**src/rtl/fifo_rd_ctrl_if.sv**
```systemverilog
// Signal bundle between the FIFO read controller, the writer/memory side and the consumer.
// The master modport is the controller's view; the slave modport is the environment's view.
interface fifo_rd_ctrl_if #(
    parameter int DATA_WIDTH = 8,
    parameter int DEPTH      = 16
);
    localparam int AW = $clog2(DEPTH);

    logic [AW:0]           wr_ptr;
    logic [AW:0]           rd_ptr;
    logic                  mem_rd_en;
    logic [AW-1:0]         mem_rd_addr;
    logic [DATA_WIDTH-1:0] mem_dout;
    logic                  m_valid;
    logic                  m_ready;
    logic [DATA_WIDTH-1:0] m_data;
    logic                  empty;

    modport master (
        input  wr_ptr,
        input  mem_dout,
        input  m_ready,
        output rd_ptr,
        output mem_rd_en,
        output mem_rd_addr,
        output m_valid,
        output m_data,
        output empty
    );

    modport slave (
        output wr_ptr,
        output mem_dout,
        output m_ready,
        input  rd_ptr,
        input  mem_rd_en,
        input  mem_rd_addr,
        input  m_valid,
        input  m_data,
        input  empty
    );
endinterface

```
**src/rtl/fifo_rd_ctrl.sv**
```systemverilog
// FIFO read controller: turns a 1-cycle-latency memory read port into a
// first-word-fall-through valid/ready stream using a 2-entry output buffer.
module fifo_rd_ctrl #(
    parameter int DATA_WIDTH = 8,
    parameter int DEPTH      = 16
) (
    input  logic           clk,
    input  logic           rst_n,
    fifo_rd_ctrl_if.master bus
);
    localparam int          AW        = $clog2(DEPTH);
    localparam logic [AW:0] DEPTH_PTR = (AW + 1)'(DEPTH);

    typedef enum logic [1:0] {
        EMPTY = 2'd0,
        ONE   = 2'd1,
        TWO   = 2'd2
    } state_e;

    state_e                state_q;
    state_e                state_d;
    logic [AW:0]           rd_ptr_q;
    logic [AW:0]           rd_ptr_d;
    logic                  inflight_q;
    logic                  inflight_d;
    logic [DATA_WIDTH-1:0] buf0_q;
    logic [DATA_WIDTH-1:0] buf0_d;
    logic [DATA_WIDTH-1:0] buf1_q;
    logic [DATA_WIDTH-1:0] buf1_d;

    logic [AW:0] pending_s;
    logic [1:0]  count_s;
    logic        pop_s;
    logic [2:0]  occ_now_s;
    logic [2:0]  occ_after_s;
    logic        rd_en_s;

    // Occupancy decode and fetch decision: a fetch is allowed only when the
    // buffer plus the word in flight, after this cycle's pop, leaves a free slot.
    always_comb begin
        case (state_q)
            EMPTY:   count_s = 2'd0;
            ONE:     count_s = 2'd1;
            TWO:     count_s = 2'd2;
            default: count_s = 2'd0;
        endcase
        pending_s   = bus.wr_ptr - rd_ptr_q;
        pop_s       = (state_q != EMPTY) && bus.m_ready;
        occ_now_s   = {1'b0, count_s} + {2'b00, inflight_q};
        occ_after_s = occ_now_s - {2'b00, pop_s};
        rd_en_s     = rst_n && (pending_s != {(AW + 1){1'b0}}) && (occ_after_s < 3'd2);
    end

    // Next-state logic for the fetch pointer, in-flight flag and output buffer.
    always_comb begin
        state_d    = state_q;
        buf0_d     = buf0_q;
        buf1_d     = buf1_q;
        rd_ptr_d   = rd_ptr_q + {{AW{1'b0}}, rd_en_s};
        inflight_d = rd_en_s;

        case (state_q)
            EMPTY: begin
                if (inflight_q) begin
                    buf0_d  = bus.mem_dout;
                    state_d = ONE;
                end else begin
                    state_d = EMPTY;
                end
            end
            ONE: begin
                case ({inflight_q, pop_s})
                    2'b10: begin
                        buf1_d  = bus.mem_dout;
                        state_d = TWO;
                    end
                    2'b01: begin
                        state_d = EMPTY;
                    end
                    2'b11: begin
                        buf0_d  = bus.mem_dout;
                        state_d = ONE;
                    end
                    default: begin
                        state_d = ONE;
                    end
                endcase
            end
            TWO: begin
                // A fill without a pop cannot occur here: the fetch gate forbids it.
                if (pop_s) begin
                    buf0_d = buf1_q;
                    if (inflight_q) begin
                        buf1_d  = bus.mem_dout;
                        state_d = TWO;
                    end else begin
                        state_d = ONE;
                    end
                end else begin
                    state_d = TWO;
                end
            end
            default: begin
                state_d = EMPTY;
            end
        endcase
    end

    // State registers with synchronous active-low reset; reset drops buffered and in-flight words.
    always_ff @(posedge clk) begin
        if (!rst_n) begin
            state_q    <= EMPTY;
            rd_ptr_q   <= {(AW + 1){1'b0}};
            inflight_q <= 1'b0;
            buf0_q     <= {DATA_WIDTH{1'b0}};
            buf1_q     <= {DATA_WIDTH{1'b0}};
        end else begin
            state_q    <= state_d;
            rd_ptr_q   <= rd_ptr_d;
            inflight_q <= inflight_d;
            buf0_q     <= buf0_d;
            buf1_q     <= buf1_d;
        end
    end

    // Guards on writer behaviour and buffer occupancy.
    always @(posedge clk) begin
        if (rst_n) begin
            assert (pending_s <= DEPTH_PTR)
                else $error("fifo_rd_ctrl: writer ran more than DEPTH words ahead");
            assert (occ_now_s <= 3'd2)
                else $error("fifo_rd_ctrl: buffer plus in-flight above two");
        end
    end

    assign bus.rd_ptr      = rd_ptr_q;
    assign bus.mem_rd_en   = rd_en_s;
    assign bus.mem_rd_addr = rd_ptr_q[AW-1:0];
    assign bus.m_valid     = (state_q != EMPTY);
    assign bus.m_data      = buf0_q;
    assign bus.empty       = (bus.wr_ptr == rd_ptr_q);
endmodule

```
**src/flat_wrapper.sv**
```systemverilog
// flat-port wrapper written by rule: the top's interface ports become plain ports
module fifo_rd_ctrl_flat 
#(
    parameter int DATA_WIDTH = 8,
    parameter int DEPTH      = 16
)
  (clk, rst_n, bus_wr_ptr, bus_mem_dout, bus_m_ready, bus_rd_ptr, bus_mem_rd_en, bus_mem_rd_addr, bus_m_valid, bus_m_data, bus_empty);
  fifo_rd_ctrl_if #(.DATA_WIDTH(DATA_WIDTH), .DEPTH(DEPTH)) bus_i ();
  input  logic clk;
  input  logic rst_n;
  input wire logic [$bits(bus_i.wr_ptr)-1:0] bus_wr_ptr;
  input wire logic [$bits(bus_i.mem_dout)-1:0] bus_mem_dout;
  input wire logic [$bits(bus_i.m_ready)-1:0] bus_m_ready;
  output wire logic [$bits(bus_i.rd_ptr)-1:0] bus_rd_ptr;
  output wire logic [$bits(bus_i.mem_rd_en)-1:0] bus_mem_rd_en;
  output wire logic [$bits(bus_i.mem_rd_addr)-1:0] bus_mem_rd_addr;
  output wire logic [$bits(bus_i.m_valid)-1:0] bus_m_valid;
  output wire logic [$bits(bus_i.m_data)-1:0] bus_m_data;
  output wire logic [$bits(bus_i.empty)-1:0] bus_empty;
  assign bus_i.wr_ptr = bus_wr_ptr;
  assign bus_i.mem_dout = bus_mem_dout;
  assign bus_i.m_ready = bus_m_ready;
  assign bus_rd_ptr = bus_i.rd_ptr;
  assign bus_mem_rd_en = bus_i.mem_rd_en;
  assign bus_mem_rd_addr = bus_i.mem_rd_addr;
  assign bus_m_valid = bus_i.m_valid;
  assign bus_m_data = bus_i.m_data;
  assign bus_empty = bus_i.empty;
  fifo_rd_ctrl #(.DATA_WIDTH(DATA_WIDTH), .DEPTH(DEPTH)) u_core (.clk(clk), .rst_n(rst_n), .bus(bus_i));
endmodule
```
**config.mk**
```make
export PLATFORM = ihp-sg13g2
export DESIGN_NAME = fifo_rd_ctrl_flat
export DESIGN_NICKNAME = d
export VERILOG_FILES = /design/src/rtl/fifo_rd_ctrl_if.sv /design/src/rtl/fifo_rd_ctrl.sv /design/src/flat_wrapper.sv
export SDC_FILE = /design/constraint.sdc
export NUM_CORES = 1
export LEC_CHECK = 0
export ABC_AREA = 1
export BUFFER_PORTS_ARGS = -buffer_cell sg13g2_buf_2
export CAP_MARGIN = 10
export CORE_MARGIN = 25
export CORE_UTILIZATION = 52
export CTS_CLUSTER_DIAMETER = 150
export DETAILED_ROUTE_END_ITERATION = 10
export PLACE_DENSITY = 0.86
export SLEW_MARGIN = 20
export SYNTH_ARGS = -nofsm -noshare
export SYNTH_HDL_FRONTEND = slang
export SYNTH_SLANG_ARGS = --single-unit
export TNS_END_PERCENT = 1
```
**constraint.sdc**
```tcl
create_clock -name clk -period 1.5 [get_ports clk]
set_clock_uncertainty 0.2 [all_clocks]
set_input_delay 0.3 -clock clk [delete_from_list [all_inputs] [get_ports clk]]
set_output_delay 0.3 -clock clk [all_outputs]
set_load 0.01 [all_outputs]
```
Yosys cells after proc, flatten, opt, wreduce, memory -nomap -nowiden
Cells that the tools add are included.
- output and inout port bits: 20
- input port bits: 16
- bits in registers: 24
- word-level logic and storage cells: 44
- multiplexer cells: 13
- order comparisons: 1
- reduce and logical (&&, ||, !) cells: 10
- add/subtract/negate cells: 4
- equality and inequality tests: 11
- operators with widths (operator ; count):
    8-bit two-way mux ; 5
    8-bit case mux with 3 select lines ; 1
    8-bit case mux with 2 select lines ; 1
    2-bit by 1-bit != test with 1-bit output, second input constant ; 4
    2-bit case mux with 2 select lines ; 2
    4-bit AND reduction ; 2
    2-bit equality test, second input constant ; 3
    2-bit case mux with 3 select lines ; 1
    5-bit by 1-bit adder with 5-bit output ; 1
    5-bit equality test ; 1
    5-bit nonzero test ; 1
    5-bit subtractor ; 1
    2-bit by 1-bit equality test with 1-bit output, second input constant ; 2
    2-bit two-way mux ; 2
    2-bit nonzero test ; 2
    2-bit by 1-bit adder with 3-bit output ; 1
    1-bit logical AND ; 3
    3-bit by 2-bit < comparator with 1-bit output, second input constant ; 1
    3-bit nonzero test ; 1
    3-bit by 1-bit subtractor with 3-bit output ; 1
    2-bit logical NOT ; 1
    2-bit != test, second input constant ; 1
    1-bit two-way mux ; 1

Logic depth before layout (Yosys ltp)
Gate-level depths: netlist (run 1).
- depth after elaboration: 7
- mapped depth: 10
- gate-level depth less buffers: 10

Worst setup path before layout (run 1)
Ideal clock, no wire load.
- path type: input port to flip-flop
- start: input bus_m_ready
- end: register u_core.rd_ptr_q[4], in the netlist u_core.bus.rd_ptr[4]
- buffers on the path: 0
- data arrival time: 0.967 ns
- setup time: 0.120 ns
- path slack: 0.214 ns
- stages: 9
- cells stage by stage: inv_2 -> nand2_2 -> o21ai_1 -> nor2_2 -> nand3_1 -> nor3_2 -> nand2_2 -> nand2b_2 -> nor2b_2
- cells in the longest elaborated chain, start to end: 5
- RTL lines (what ; line ; source):
    from (decl) ; flat_wrapper.sv:13 ; input wire logic [$bits(bus_i.m_ready)-1:0] bus_m_ready;
    1-bit logical AND ; fifo_rd_ctrl.sv:48 ; pop_s = (state_q != EMPTY) && bus.m_ready;
    3-bit by 1-bit subtractor with 3-bit output ; fifo_rd_ctrl.sv:50 ; occ_after_s = occ_now_s - {2'b00, pop_s};
    3-bit by 2-bit < comparator with 1-bit output ; fifo_rd_ctrl.sv:51 ; rd_en_s = rst_n && (pending_s != {(AW + 1){1'b0}}) && (occ_after_s < 3'd2);
    1-bit logical AND ; fifo_rd_ctrl.sv:51 ;
    5-bit by 1-bit adder with 5-bit output ; fifo_rd_ctrl.sv:59 ; rd_ptr_d = rd_ptr_q + {{AW{1'b0}}, rd_en_s};
    to (signal assigned) ; fifo_rd_ctrl.sv:113 ; rd_ptr_q <= {(AW + 1){1'b0}};
    to (signal assigned) ; fifo_rd_ctrl.sv:119 ; rd_ptr_q <= rd_ptr_d;
    to (decl) ; fifo_rd_ctrl.sv:22 ; logic [AW:0] rd_ptr_q;
Every way passes these cells.
A chain may end at the register's enable or synchronous reset.

Worst setup path after layout (run 1)
- start: register u_core.rd_ptr_q[3], in the netlist u_core.bus.rd_ptr[3]
- end: output bus_empty
- cells in the longest elaborated chain, start to end: 1
- RTL lines (what ; line ; source):
    5-bit equality test ; fifo_rd_ctrl.sv:141 ; assign bus.empty = (bus.wr_ptr == rd_ptr_q);
    to (decl) ; flat_wrapper.sv:19 ; output wire logic [$bits(bus_i.empty)-1:0] bus_empty;
Every way passes these cells.

==> results of run 1 <==
-- sequential cells by signal, summed over array words and instances, names as in the netlist --
signal             cells
u_core.bus.m_data      8
u_core.bus.rd_ptr      5
u_core.inflight_q      1
u_core.buf1_q          8
u_core.state_q         2
-- per-stage QoR --
| stage | area, um^2 | cells | util (%) | hold slack, ps |
|---|---|---|---|---|
| finish | 2829 | 214 | 72.18 | 103.4 |
| global route | 2829 | 214 | 72.18 | 84.42 |
| CTS | 2767 | 208 | 70.60 | 90.41 |
| detailed placement | 2716 | 203 | 69.31 | 85.48 |
| global placement | 2716 | 203 | 69.31 | 77.38 |
| floorplan | 2404 | 169 | - | 69.33 |
-- placed cells by master (no fill, tap or decap) --
cell type / n
buf_1: 13
inv_2: 2
nand3_1: 2
nand2_1: 7
nor3_2: 1
inv_1: 15
dfrbpq_1: 16
dfrbpq_2: 8
nor2_2: 2
xor2_1: 2
nand2b_2: 1
a21o_1: 1
nor2b_2: 2
nand2b_1: 2
nor2_1: 13
xnor2_1: 3
inv_4: 2
nor3_1: 3
tiehi: 24
buf_2: 41
a21oi_1: 24
o21ai_1: 20
a221oi_1: 1
nand2_2: 7
nor2b_1: 2
-- where the power goes --
group / switching (W) / internal [W]
Combinational: 0.0000897 / 0.0000640
Sequential: 0.0000182 / 0.000915
Clock: 0.000129 / 0.0000669
-- routing by layer --
| metal | routed length [um] | vias up | track usage, % |
|---|---|---|---|
| Metal1 | - | 601 | - |
| Metal3 | 1697 | 26 | 6.782 |
| Metal4 | 136 | 2 | 0 |
| Metal5 | 4 | - | 0 |
| Metal2 | 2836 | 461 | 13.65 |
-- repair_timing --
action | in CTS | in global routing
setup endpoints to repair | 1 | 2
pin swaps | 0 | 2
setup buffers | 0 | 6
resized for setup | 3 | 8
hold buffers | 0 | 0
hold endpoints to repair | 0 | 0
-- cells in the mapped netlist, drive strengths merged --
cell type  count  share of area (%)
inv           19                5.2
tiehi          1               0.32
a21oi         24                9.7
nand2         14                5.5
a21o           1               0.57
nand3          2               0.81
nor2          15                5.2
nor2b          4                1.8
nand2b         3                1.5
xor2           2                1.3
o21ai         20                8.1
xnor2          3                1.9
a221oi         1               0.65
nor3           4                1.9
dfrbpq        24                 53
buf            9                2.9
-- cell families (layout without fill, tap and decap cells) --
| family | after synthesis | count (layout) | synth area share, % |
|---|---|---|---|
| AND/OR/NAND/NOR | 42 | 42 | 16.71 |
| AO/OA/AOI/OAI | 46 | 46 | 19.06 |
| other | 1 | 24 | 0.3244 |
| flip-flops | 24 | 24 | 52.55 |
| buffers and inverters | 28 | 73 | 8.110 |
| XOR/XNOR | 5 | 5 | 3.244 |
-- worst max path at each step --
stage	from	depth (start not counted)	to	slack [ps]
floorplan	bus_m_ready	9	u_core.bus.rd_ptr[4]$_SDFF_PN0_	210
global placement	bus_m_ready	10	u_core.bus.rd_ptr[4]$_SDFF_PN0_	80
detailed placement	bus_m_ready	10	u_core.bus.rd_ptr[4]$_SDFF_PN0_	10
CTS	u_core.bus.rd_ptr[3]$_SDFF_PN0_	6	bus_mem_rd_en	10
global route	u_core.bus.rd_ptr[3]$_SDFF_PN0_	6	bus_mem_rd_en	-20
finish	u_core.bus.rd_ptr[3]$_SDFF_PN0_	6	bus_empty	60
-- layout make-up --
cell class,count,share of cell area (%)
clock buffers,5,1.604
multi-input cells,93,31.11
repair buffers,49,14.88
tie cells,24,6.158
flip-flops and latches,24,42.08
inverters,19,4.169
-- worst max-delay path, delay by kind of cell (launching register included) --
kind	cells	cell delay [ps]
and+or+nand+nor	2	210
DFF	1	240
buffers and inverters	3	190
xor gates and xnor gates	1	100
==> results.ini, run 1 <==
[pwr]
peakVddDrop_mv=3.300
powerDensity_nw_per_um2=453.4
power.leakage_nw=79.81
finalPower_w=0.001282

[routing]
totalWireLength_um=4675
drtPass1Iterations=4
vias=1090
wl_per_cell_um=21.85
ant_nets=0
drt_iter0_markers=92
drc=0
viasPerCell=5.093

[hold_path]
hp-class=reg -> reg
hold_path_startpoint=u_core.buf1_q[0]$_SDFFE_PN0P_
holdPathEnd=u_core.buf1_q[0]$_SDFFE_PN0P_
hold_depth=2

[placement]
post-place-ws_ps=12.70
dpl.hpwl_um=3833
numPortBuffers=35
gp_congestion=0.5051

[timing]
max_slew_margin_pct=91.24
period_needed_ps=1436
tightest_slew_ps=219.6
fin_tns_setup_ps=0
drv_fanout=0
slew_viol_final=0
fmax_mhz=696.4
layout_setup_ws_ps=64.04
rsz0062_at_grt=yes
final.period_utilization_pct=95.73
hold_viol_final=0
setup_viol=0

[critical_path]
crit_chain=xnor2_1 -> nor2b_2 -> nand2_2 -> buf_1 -> inv_1 -> buf_2
cp.required_ps=1000
startpoint_type=flip-flop
r2r-start=u_core.inflight_q$_SDFF_PN0_
critical_path_peak_fanout=6
reg2regPathDepth=10
critPathMaxStageDelay_ps=240
worstSetupEndpointType=output port
r2r_slack_ps=150
critPathKind=reg -> out
cp_slowest_cell=dfrbpq_2
rr_endpoint=u_core.bus.rd_ptr[4]$_SDFF_PN0_
cp_data_arrival_time_ps=940

[final_layout]
area_delta_synth_final_pct=26.44
fillers=206
seqCellArea_um2=1190
multi_input_area_um2=880.0
fin_nets=232
drive_gt1_share_pct=30.84
antennaDiodeCount=0

[floorplan]
io_pins=36
tap_cells=0
start_util_pct=57.08
die_y_um=115.6
dieArea_um2=13360
num_rows=16
core_area_um2=3919
die_w_um=115.6

[grt]
grt_max_degree=9
grt_overflow=0
grt_pass1_wl_um=7228
grt_util_all_layers_pct=4.908
antenna_found_initial=0
grt_pass1_vias=1094

[clocking]
cts_tree=built
insertion_delay_ps=200
cts_buffers=5
h-tree-depth=2
cts-root-buf=buf_2
cts_num_sinks=24
cts_buffer_depth=2
clk_pin_slew_ps=70

[logic_synthesis]
synth-seq-cells=24
synth_cell_type_count=23
syn_area_um2=2237
yosysSeqAreaShare_pct=52.55
syn_area_per_cell_um2=15.32
yosys_warnings=1
syn_inst=146

[flow_run]
maxCapViolations=0

[run_status]
status=completed

Note: power is estimated with default switching activity, not from simulation.
==> inputs of run 2 (changes only) <==
- SETUP_SLACK_MARGIN: default -> 0.3
==> results.ini, run 2 (synthesis gave the netlist of run 1 again) <==
[run_status]
violations=negative setup slack
status=finished with violations  ; was completed

[critical_path]
cp_data_arrival_time_ps=1450  ; was 940 ps
critical_path_peak_fanout=4  ; was 6
reg2regPathDepth=11  ; was 10
critPathKind=reg -> reg  ; was reg -> out
crit_chain=inv_4 -> nand2_2 -> nand2_2 -> o21ai_1 -> nor2_2 -> buf_1 -> nand3_1 -> nor3_2 -> nand3_1 -> nand2_1 -> nor2b_2  ; was xnor2_1 -> nor2b_2 -> nand2_2 -> buf_1 -> inv_1 -> buf_2
worstSetupEndpointType=flip-flop  ; was output port
r2r_slack_ps=-60  ; was 150 ps
r2r-start=u_core.inflight_q$_SDFF_PN0_  ; unchanged
critPathMaxStageDelay_ps=230  ; was 240 ps
cp.required_ps=1400  ; was 1000 ps
startpoint_type=flip-flop  ; unchanged
rr_endpoint=u_core.bus.rd_ptr[4]$_SDFF_PN0_  ; unchanged
cp_slowest_cell=dfrbpq_2  ; unchanged

[timing]
tightest_slew_ps=190.7  ; was 219.6 ps
drv_fanout=0  ; unchanged
period_needed_ps=1557  ; was 1436 ps
layout_setup_ws_ps=-56.55  ; was 64.04 ps
fmax_mhz=642.4  ; was 696.4 MHz
setup_viol=2  ; was 0
fin_tns_setup_ps=-82.78  ; was 0 ps
hold_viol_final=0  ; unchanged
slew_viol_final=0  ; unchanged
rsz0062_at_grt=yes  ; unchanged
final.period_utilization_pct=103.8  ; was 95.73%
max_slew_margin_pct=92.39  ; was 91.24%
hold_slack_ps=93.50  ; was 103.4 ps

[final_layout]
instances_no_fill=234  ; was 214
antennaDiodeCount=0  ; unchanged
final_cell_mix=buf_2, buf_1, a21oi_1, tiehi, o21ai_1  ; was buf_2, a21oi_1, tiehi, o21ai_1, dfrbpq_1
fillers=167  ; was 206
mostFrequentLayoutCell=buf_2  ; unchanged
area_delta_synth_final_pct=36.42  ; was 26.44%
fin_nets=252  ; was 232
multi_input_area_um2=912.6  ; was 880.0 um^2
drive_gt1_share_pct=34.19  ; was 30.84%
seqCellArea_um2=1190  ; unchanged

[clocking]
insertion_delay_ps=210  ; was 200 ps
cts_buffer_depth=2  ; unchanged
cts_num_sinks=24  ; unchanged
clk_pin_slew_ps=80  ; was 70 ps
cts-root-buf=buf_2  ; unchanged
h-tree-depth=2  ; unchanged
hold_buffers=0  ; unchanged
cts_buffers=5  ; unchanged
cts_tree=built  ; unchanged

[routing]
drc=0  ; unchanged
vias=1274  ; was 1090
drtPass1Iterations=4  ; unchanged
viasPerCell=5.444  ; was 5.093
ant_nets=0  ; unchanged
totalWireLength_um=5597  ; was 4675 um
wl_per_cell_um=23.92  ; was 21.85 um
drt_iter0_markers=155  ; was 92

[grt]
grt_util_all_layers_pct=5.360  ; was 4.908%
grt_pass1_wl_um=7905  ; was 7228 um
grt_max_degree=9  ; unchanged
grt_pass1_vias=1175  ; was 1094
grt_overflow=0  ; unchanged
antenna_found_initial=0  ; unchanged

[placement]
dpl.hpwl_um=3770  ; was 3833 um
gp_congestion=0.4832  ; was 0.5051
numPortBuffers=35  ; unchanged
place_inst=204  ; was 203

[pwr]
powerDensity_nw_per_um2=433.3  ; was 453.4 nW/um^2
peakVddDrop_mv=6.362  ; was 3.300 mV
power.leakage_nw=74.20  ; was 79.81 nW

[hold_path]
hp-class=in -> reg  ; was reg -> reg
holdPathEnd=u_core.buf1_q[5]$_SDFFE_PN0P_  ; was u_core.buf1_q[0]$_SDFFE_PN0P_
hold_path_startpoint=bus_mem_dout[5]  ; was u_core.buf1_q[0]$_SDFFE_PN0P_
hold_depth=3  ; was 2

[floorplan]
die_y_um=115.6  ; unchanged
num_rows=16  ; unchanged
start_util_pct=57.08  ; unchanged
dieArea_um2=13360  ; unchanged
tap_cells=0  ; unchanged
die_w_um=115.6  ; unchanged
io_pins=36  ; unchanged
core_area_um2=3919  ; unchanged

[flow_run]
maxCapViolations=0  ; unchanged

run 2: worst max path at each step:
stage | from | to | slack [ps] | cells after the start
3_5_place_dp | bus_m_ready | u_core.bus.rd_ptr[4]$_SDFF_PN0_ | 40 | 10
2_1_floorplan | bus_m_ready | u_core.bus.rd_ptr[4]$_SDFF_PN0_ | 210 | 9
3_3_place_gp | bus_m_ready | u_core.bus.rd_ptr[4]$_SDFF_PN0_ | 80 | 10
6_report | u_core.inflight_q$_SDFF_PN0_ | u_core.bus.rd_ptr[4]$_SDFF_PN0_ | -60 | 11
5_1_grt | u_core.inflight_q$_SDFF_PN0_ | u_core.bus.rd_ptr[4]$_SDFF_PN0_ | -130 | 11
4_1_cts | u_core.inflight_q$_SDFF_PN0_ | u_core.bus.rd_ptr[4]$_SDFF_PN0_ | 110 | 11
run 2: layer usage:
metal	up-vias	GRT usage (%)	wire (um)
Metal5	-	0	0
Metal4	0	0.2033	436
Metal3	86	7.096	1954
Metal2	544	15.11	3205
Metal1	644	-	-
run 2: cell type report:
cell class | count | area share (%)
Timing Repair Buffer | 69 | 20.04
Multi-Input combinational cell | 93 | 29.91
Clock buffer | 5 | 1.486
Sequential cell | 24 | 39.00
Inverter | 19 | 3.864
Tie cell | 24 | 5.707
run 2: repair_timing:
item                                    CTS  global route
hold endpoints to repair                  0             0
gates resized for setup                  13            15
setup buffers                            20             5
pin swaps                                 6            12
endpoints found under the setup margin   17            26
run 2: power by group:
group,internal (W),switching [W]
Combinational,0.0000813,0.000103
Clock,0.0000670,0.000139
Sequential,0.000914,0.0000184
run 2: critical path, delay by kind of cell (launching register included):
kind | cells | cell delay, ps
flip-flops | 1 | 230
buffers and inverters | 2 | 120
AND/OR/NAND/NOR | 8 | 820
AO/OA/AOI/OAI | 1 | 90
run 2: metrics by stage:
stage / util (%) / setup slack [ps] / cell area [um^2] / power, W
floorplan: - / 213.8 / 2404 / 0.001026
global placement: 69.63 / 83.05 / 2729 / 0.001087
detailed placement: 69.63 / 37.03 / 2729 / 0.001097
CTS: 75.56 / 105.0 / 2961 / 0.001304
global route: 77.87 / -128.5 / 3052 / 0.001367
finish: 77.87 / -56.55 / 3052 / 0.001322
==> inputs of run 3 (changes only) <==
- BUFFER_PORTS_ARGS: -buffer_cell sg13g2_buf_2 -> -buffer_cell sg13g2_buf_4
==> results.ini, run 3 (synthesis gave the netlist of run 1 again) <==
[routing]
drt_iter0_markers=62  ; was 155
vias=1144  ; was 1274
drtPass1Iterations=4  ; unchanged
totalWireLength_um=4872  ; was 5597 um
viasPerCell=5.296  ; was 5.444
drc=0  ; unchanged
wl_per_cell_um=22.56  ; was 23.92 um
ant_nets=0  ; unchanged

[critical_path]
reg2regPathDepth=11  ; unchanged
cp_data_arrival_time_ps=1310  ; was 1450 ps
r2r-start=u_core.inflight_q$_SDFF_PN0_  ; unchanged
startpoint_type=flip-flop  ; unchanged
crit_chain=inv_4 -> nand2_2 -> nand2_2 -> o21ai_1 -> nor2_2 -> buf_1 -> nand3_1 -> nor3_2 -> nand2_2 -> nand2b_2 -> nor2b_2  ; was inv_4 -> nand2_2 -> nand2_2 -> o21ai_1 -> nor2_2 -> buf_1 -> nand3_1 -> nor3_2 -> nand3_1 -> nand2_1 -> nor2b_2
rr_endpoint=u_core.bus.rd_ptr[4]$_SDFF_PN0_  ; unchanged
critical_path_peak_fanout=4  ; unchanged
worstSetupEndpointType=flip-flop  ; unchanged
cp_slowest_cell=dfrbpq_2  ; unchanged
crit_path_frequent_cell=nand2_2
critPathMaxStageDelay_ps=220  ; was 230 ps
critPathKind=reg -> reg  ; unchanged
r2r_slack_ps=70  ; was -60 ps
cp.required_ps=1390  ; was 1400 ps

[timing]
setup_viol=0  ; was 2
tightest_slew_ps=166.4  ; was 190.7 ps
final.period_utilization_pct=95.02  ; was 103.8%
slew_viol_final=0  ; unchanged
hold_slack_ps=79.37  ; was 93.50 ps
fin_tns_setup_ps=0  ; was -82.78 ps
period_needed_ps=1425  ; was 1557 ps
max_slew_margin_pct=93.36  ; was 92.39%
rsz0062_at_grt=yes  ; unchanged
fmax_mhz=701.6  ; was 642.4 MHz
drv_fanout=0  ; unchanged
hold_viol_final=0  ; unchanged

[clocking]
h-tree-depth=2  ; unchanged
cts_tree=built  ; unchanged
cts_buffers=5  ; unchanged
cts-root-buf=buf_2  ; unchanged
hold_buffers=0  ; unchanged
cts_num_sinks=24  ; unchanged
cts_buffer_depth=2  ; unchanged
insertion_delay_ps=200  ; was 210 ps
clk_pin_slew_ps=70  ; was 80 ps

[floorplan]
tap_cells=0  ; unchanged
io_pins=36  ; unchanged
core_area_um2=3919  ; unchanged
die_y_um=115.6  ; unchanged
die_w_um=115.6  ; unchanged
num_rows=16  ; unchanged
start_util_pct=57.08  ; unchanged
dieArea_um2=13360  ; unchanged

[run_status]
status=completed  ; was finished with violations

[grt]
antenna_found_initial=0  ; unchanged
grt_util_all_layers_pct=5.027  ; was 5.360%
grt_max_degree=9  ; unchanged
grt_overflow=0  ; unchanged
grt_pass1_vias=1149  ; was 1175
grt_pass1_wl_um=7495  ; was 7905 um

[final_layout]
postLayoutCellArea_um2=3124  ; was 3052 um^2
instances_no_fill=216  ; was 234
area_delta_synth_final_pct=39.66  ; was 36.42%
final_cell_mix=buf_4, a21oi_1, tiehi, o21ai_1, dfrbpq_1  ; was buf_2, buf_1, a21oi_1, tiehi, o21ai_1
fin_nets=234  ; was 252
antennaDiodeCount=0  ; unchanged
drive_gt1_share_pct=36.57  ; was 34.19%
mostFrequentLayoutCell=buf_4  ; was buf_2

[placement]
place_area_um2=2907  ; was 2729 um^2
dpl.hpwl_um=3800  ; was 3770 um
numPortBuffers=35  ; unchanged
place_inst=203  ; was 204
gp_congestion=0.4840  ; was 0.4832

[pwr]
peakVddDrop_mv=4.059  ; was 6.362 mV
powerDensity_nw_per_um2=424.2  ; was 433.3 nW/um^2
power.leakage_nw=73.93  ; was 74.20 nW

[hold_path]
hold_path_startpoint=rst_n  ; was bus_mem_dout[5]
hp-class=in -> reg  ; unchanged
holdPathEnd=u_core.bus.m_data[0]$_SDFFE_PN0P_  ; was u_core.buf1_q[5]$_SDFFE_PN0P_
hold_depth=3  ; unchanged

[flow_run]
maxCapViolations=0  ; unchanged

-- run 3: worst max path at each step --
| stage | from | endpoint | slack (ps) | cells past startpoint |
|---|---|---|---|---|
| 5_1_grt | u_core.inflight_q$_SDFF_PN0_ | u_core.bus.rd_ptr[4]$_SDFF_PN0_ | -40 | 11 |
| 6_report | u_core.inflight_q$_SDFF_PN0_ | u_core.bus.rd_ptr[4]$_SDFF_PN0_ | 70 | 11 |
| 3_5_place_dp | bus_m_ready | u_core.bus.rd_ptr[4]$_SDFF_PN0_ | 40 | 10 |
| 3_3_place_gp | bus_m_ready | u_core.bus.rd_ptr[4]$_SDFF_PN0_ | 80 | 10 |
| 2_1_floorplan | bus_m_ready | u_core.bus.rd_ptr[4]$_SDFF_PN0_ | 210 | 9 |
| 4_1_cts | u_core.inflight_q$_SDFF_PN0_ | u_core.bus.rd_ptr[4]$_SDFF_PN0_ | 110 | 11 |
-- run 3: critical path: cells and delay by family (launching register included) --
kind                   cells  cell delay (ps)
AO/OA/AOI/OAI              1               70
buffers and inverters      2              110
flip-flops                 1              220
AND/OR/NAND/NOR            8              710
-- run 3: cell type report --
type / instances / area [um^2]
multi-input combinational: 93 / 916.3
inverter: 19 / 119.8
fill: 164 / 794.7
clock buffer: 5 / 45.36
timing repair buffer: 51 / 682.2
tie: 24 / 174.2
sequential: 24 / 1187
-- run 3: metrics by stage --
step	util, %	power (W)	worst slack, ps
3_5_place_dp	74.17	0.001122	37.33
3_3_place_gp	74.17	0.001114	80.29
6_report	79.72	0.001325	74.65
4_1_cts	77.18	0.001314	105.9
5_1_grt	79.72	0.001371	-40.75
2_1_floorplan	-	0.001026	213.8
-- run 3: metal layers --
metal   wire length [um]  up-vias  GRT usage [%]
Metal3              1802       35          7.044
Metal5                 0        -              0
Metal2              2898      502          13.86
Metal1                 -      607              -
Metal4               171        0              0
-- run 3: what timing repair did --
action	in CTS	in global routing
setup endpoints to repair	20	25
resized for setup	10	18
setup buffers	6	2
hold endpoints to repair	0	0
pin swaps	3	10
-- run 3: power by group --
group | total [W] | internal [W] | switching, W
sequential | 0.000933 | 0.000914 | 0.0000194
clock | 0.000198 | 0.0000669 | 0.000131
combinational | 0.000195 | 0.0000992 | 0.0000954
total | 0.00133 | 0.00108 | 0.000246
